## src/rtl/div_radix2.sv

```systemverilog
// div_radix2: 32-bit radix-2 restoring divider for DIV/DIVU, one quotient bit per cycle.
// Optional macro DIV_ZERO_FASTPATH_EN: a zero divisor completes the cycle after acceptance.
module div_radix2 (
    input  logic        clk,
    input  logic        resetn,
    input  logic        div_startE,
    input  logic        signed_divE,
    input  logic [31:0] opdata1,
    input  logic [31:0] opdata2,
    input  logic        annul,
    output logic        stall_divE,
    output logic        ready,
    output logic [63:0] result
);
    localparam int unsigned W  = 32;
    localparam int unsigned PW = 2 * W + 1;
    localparam int unsigned CW = 5;

    typedef enum logic [1:0] {
        IDLE = 2'd0,
        BUSY = 2'd1,
        DONE = 2'd2
    } state_t;

    state_t          state;
    state_t          state_next;

    logic [CW-1:0]   count;
    logic [PW-1:0]   pr;
    logic [W-1:0]    divisor;
    logic [W-1:0]    dividend_raw;
    logic            q_neg;
    logic            r_neg;
    logic            div_zero;

    logic            load;
    logic            step;
    logic            capture;

    logic            op1_neg;
    logic            op2_neg;
    logic [W-1:0]    op1_mag;
    logic [W-1:0]    op2_mag;
    logic [PW:0]     shifted;
    logic [W+1:0]    trial;
    logic [PW-1:0]   pr_step;
    logic [W-1:0]    quot_raw;
    logic [W-1:0]    rem_raw;
    logic [W-1:0]    quot_fix;
    logic [W-1:0]    rem_fix;
    logic [2*W-1:0]  result_next;

    // Operand magnitudes; signs only matter for DIV.
    assign op1_neg = signed_divE & opdata1[W-1];
    assign op2_neg = signed_divE & opdata2[W-1];
    assign op1_mag = op1_neg ? (~opdata1 + W'(1)) : opdata1;
    assign op2_mag = op2_neg ? (~opdata2 + W'(1)) : opdata2;

    // One restoring step: shift left, trial-subtract divisor from the upper half, keep on no borrow.
    assign shifted = {pr, 1'b0};
    assign trial   = shifted[PW:W] - {2'b00, divisor};
    assign pr_step = trial[W+1] ? shifted[PW-1:0] : {trial[W:0], shifted[W-1:1], 1'b1};

    assign quot_raw = pr_step[W-1:0];
    assign rem_raw  = pr_step[2*W-1:W];
    assign quot_fix = q_neg ? (~quot_raw + W'(1)) : quot_raw;
    assign rem_fix  = r_neg ? (~rem_raw + W'(1)) : rem_raw;

    // Capture from IDLE only happens on the zero-divisor fast path.
    always_comb begin
        result_next = {rem_fix, quot_fix};
        if (state == IDLE) begin
            result_next = {opdata1, {W{1'b1}}};
        end else if (div_zero) begin
            result_next = {dividend_raw, {W{1'b1}}};
        end
    end

    assign stall_divE = div_startE & (state != DONE);

    always_ff @(posedge clk or negedge resetn) begin
        if (!resetn) begin
            state <= IDLE;
        end else begin
            state <= state_next;
        end
    end

    always_comb begin
        state_next = state;
        load       = 1'b0;
        step       = 1'b0;
        capture    = 1'b0;
        case (state)
            IDLE: begin
                if (div_startE) begin
`ifdef DIV_ZERO_FASTPATH_EN
                    if (opdata2 == '0) begin
                        state_next = DONE;
                        capture    = 1'b1;
                    end else begin
                        state_next = BUSY;
                        load       = 1'b1;
                    end
`else
                    state_next = BUSY;
                    load       = 1'b1;
`endif
                end
            end
            BUSY: begin
                step = 1'b1;
                if (count == CW'(W - 1)) begin
                    state_next = DONE;
                    capture    = 1'b1;
                end
            end
            DONE: begin
                state_next = IDLE;
            end
            default: begin
                state_next = IDLE;
            end
        endcase
        // A flush wins over everything, including a same-cycle acceptance.
        if (annul) begin
            state_next = IDLE;
            load       = 1'b0;
            step       = 1'b0;
            capture    = 1'b0;
        end
    end

    always_ff @(posedge clk or negedge resetn) begin
        if (!resetn) begin
            count        <= '0;
            pr           <= '0;
            divisor      <= '0;
            dividend_raw <= '0;
            q_neg        <= 1'b0;
            r_neg        <= 1'b0;
            div_zero     <= 1'b0;
            result       <= '0;
            ready        <= 1'b0;
        end else begin
            ready <= capture;
            if (load) begin
                count        <= '0;
                pr           <= {(W + 1)'(0), op1_mag};
                divisor      <= op2_mag;
                dividend_raw <= opdata1;
                q_neg        <= op1_neg ^ op2_neg;
                r_neg        <= op1_neg;
                div_zero     <= (opdata2 == '0);
            end else if (step) begin
                count <= count + CW'(1);
                pr    <= pr_step;
            end
            if (capture) begin
                result <= result_next;
            end
        end
    end

endmodule

```

## config.mk

```make
export PLATFORM = asap7
export DESIGN_NAME = div_radix2
export DESIGN_NICKNAME = d
export VERILOG_FILES = /design/src/rtl/div_radix2.sv
export SDC_FILE = /design/constraint.sdc
export NUM_CORES = 1
export LEC_CHECK = 0
export ABC_AREA = 1
export ABC_CLOCK_PERIOD_IN_PS = 750
export BUFFER_PORTS_ARGS = -buffer_cell BUFx2_ASAP7_75t_R
export CAP_MARGIN = 5
export CORE_ASPECT_RATIO = 2
export CORE_UTILIZATION = 62
export CORNER = TC
export DETAILED_ROUTE_END_ITERATION = 8
export PLACE_DENSITY = 0.82
export RECOVER_POWER = 50
export SYNTH_ARGS = -nofsm -noshare
export SYNTH_HDL_FRONTEND = slang
export SYNTH_SLANG_ARGS = --single-unit
export TNS_END_PERCENT = 10
```

## constraint.sdc

```tcl
# times in ps, capacitances in fF
create_clock -name clk -period 750 [get_ports clk]
set_input_delay 75 -clock clk [delete_from_list [all_inputs] [get_ports clk]]
set_output_delay 75 -clock clk [all_outputs]
set_load 0.5 [all_outputs]
```

==> flow_metrics.py <==
metrics = {
    "global_route": {
        "overflow": 0,
        "grt_use_total_pct": 13.9,
        "grt_pass1_vias": 16700,
        "grt_max_degree": 133,
        "grt_pass1_wl_microns": 8640,
    },
    "yosys": {
        "ys_types": 47,
        "ys.flop_type": "DFFASRHQNx1",
        "syn_area_sq_um": 246,
        "synth_comb_area_leader": "compound AO/OA/AOI/OAI gates",
        "syn_area_per_cell_sq_um": 0.127,
        "syn_inst": 1939,
        "ys_seq_area_share_pct": 31.5,
        "yosys-top-cells-area": "DFFASRHQNx1, NOR2x1, OAI21x1, XOR2x2, AO21x1",
        "synth_xor_area_share_pct": 9.77,
        "synth-seq-cells": 204,
        "synth-compound-area-share_pct": 26.7,
        "synth_area_leader_cell": "DFFASRHQNx1",
        "ys.warnings.count": 1,
        "synth_fa_ha_area_share_pct": 0.0831,
        "async_reset_ff_share_pct": 100,
        "synth-simple-area-share_pct": 23.7,
        "synth_top_cell_area_share_pct": 31.5,
    },
    "setup_path": {
        "start_kind": "flip-flop",
        "critical_path_class": "reg -> reg",
        "worstPathRequired_ps": 810,
        "crit_arrival_ps": 729,
        "cp_max_fo": 20,
        "worstSetupEndpointType": "flip-flop",
    },
    "clock_tree": {
        "postCtsHoldBufs": 0,
        "cts-buffers-inserted": 12,
        "clk_latency_ps": 83,
        "postCtsSetupBuffers": 0,
        "cts_tree": "built",
        "ctsLongestPathBuffers": 3,
        "cts_root_buf": "BUFx8",
        "cts_sinks": 204,
        "clk_pin_slew_ps": 23,
        "htreeDepth": 1,
        "cts_resized": 0,
    },
    "hold_path": {
        "hp-class": "in -> reg",
    },
    "timing": {
        "finalSetupViolCount": 0,
        "timing.final.hold_violations": 0,
        "max_freq_mhz": 1490,
        "relSlewSlack_pct": -60.4,
        "hold_ws_ps": 11.8,
        "rsz0062_at_grt": "false",
        "drv_slew": 207,
        "fin_skew_ps": 9.16,
        "finalSetupTns_ps": 0,
        "finalCritPeriodShare_pct": 89.2,
        "min_period_ps": 669,
        "tightest_slew_ps": 513,
    },
    "final_layout": {
        "mostFrequentLayoutCells": "INVx1, NOR2x1, DFFASRHQNx1, TIEHIx1, AO21x1",
        "diodes": 0,
        "area_delta_synth_final_pct": 9.98,
        "final_common_cell": "INVx1",
        "final_core_util_pct": 69.2,
        "num-nets-final": 2296,
        "drive_above_1_share_pct": 22.8,
    },
    "floorplanning": {
        "fp.dieH_microns": 30.2,
        "die_x_microns": 16.1,
        "io_pins": 135,
        "core_sq_um": 390,
        "start_util_pct": 62.9,
        "die-area_sq_um": 485,
        "placementRows": 103,
    },
    "status": {
        "status": "complete, but fails checks",
        "violations": "max-capacitance violations, max-slew violations",
    },
    "drt": {
        "routed_wl_microns": 5640,
        "ant_nets": 0,
        "first_iter_violations": 329,
        "viasPerCell": 7.27,
        "firstDrtPassIters": 4,
        "wl_per_cell_microns": 2.32,
        "vias": 17700,
        "post-route-drc-count": 0,
    },
    "placement": {
        "gp_congestion": 0.635,
        "numPortBuffers": 134,
        "hpwl_microns": 4440,
    },
    "job": {
        "max_cap_violations": 1,
    },
}
-- cells by family after synthesis --
group,Yosys count
and+or+nand+nor,613
AOI/OAI and AO/OA,596
buffers and inverters,375
DFF,204
xor gates and xnor gates,149
adders and majority gates,1
other,1
-- through the flow --
step / area (sq um) / setup slack [ps] / instances
2_1_floorplan: 255 / 180 / 2142
3_3_place_gp: 265 / 105 / 2418
3_5_place_dp: 265 / 91.2 / 2418
4_1_cts: 270 / 86.3 / 2438
5_1_grt: 270 / 62.5 / 2438
6_report: 270 / 81.1 / 2438
-- cell usage after synthesis (all sizes together), types with 34 or more instances --
library cell,number
INV,294
NOR2,230
DFFASRHQN,204
AO21,199
NAND2,185
OAI21,154
XOR2,115
AOI21,109
AND2,92
BUF,81
AND3,43
AO22,34
XNOR2,34
-- final timing paths --
check	start	endpoint	slack, ps	depth (start not counted)
worst max-delay path	pr[31]	result[56]	81	23
worst min-delay path	opdata1[4]	dividend_raw[4]	12	2
worst max register to register	pr[31]	result[56]	81	23
worst min register to register	result[14]	result[14]	59	1
max in group asynchronous	resetn	pr[32]	254	2
min in group asynchronous	resetn	result[31]	81	1
-- flip-flops by register name, summed over array words and instances, names as in the netlist --
signal        cells
q_neg             1
ready             1
count             5
div_zero          1
pr               65
divisor          32
dividend_raw     32
state             2
r_neg             1
result           64
-- critical path: stages (launching register included) --
cell and delay [ps]:
DFFASRHQNx1 72, INVx1 31, NOR2x1 20, FAx1 45
INVx1 27, NOR2x1 17, OAI21x1 16, OAI21x1 26
INVx1 15, OAI21x1 18, AOI21x1 20, AOI21x1 24
BUFx3 55, OAI21x1 21, NAND2x1 30, NOR2x2 28
AOI21x1 31, NOR2x2 31, NAND2x2 33, INVx3 14
NAND2x2 14, AND2x4 22, OAI21x1 9, AOI21x1 12
-- layout make-up --
type	instances	area (sq um)
Sequential cell	204	77.3
Tap cell	206	6.01
Clock buffer	15	4.08
Multi-Input combinational cell	1359	148
Timing Repair Buffer	151	11.5
Tie cell	204	8.92
Clock inverter	5	0.962
Inverter	294	13.3
Fill cell	2084	120
-- routing by layer --
layer | share of wire (%) | wire length (microns) | global-route usage, %
M7 | 0 | 0 | 0
M6 | 0 | 0 | 0
M5 | 4.2 | 237 | 4.01
M4 | 8.9 | 500 | 1.89
M3 | 59 | 3300 | 34.3
M2 | 28 | 1600 | 26.1
Power is not shown: default switching activity piles up to over one toggle a cycle in this logic, so the estimate is an artifact.
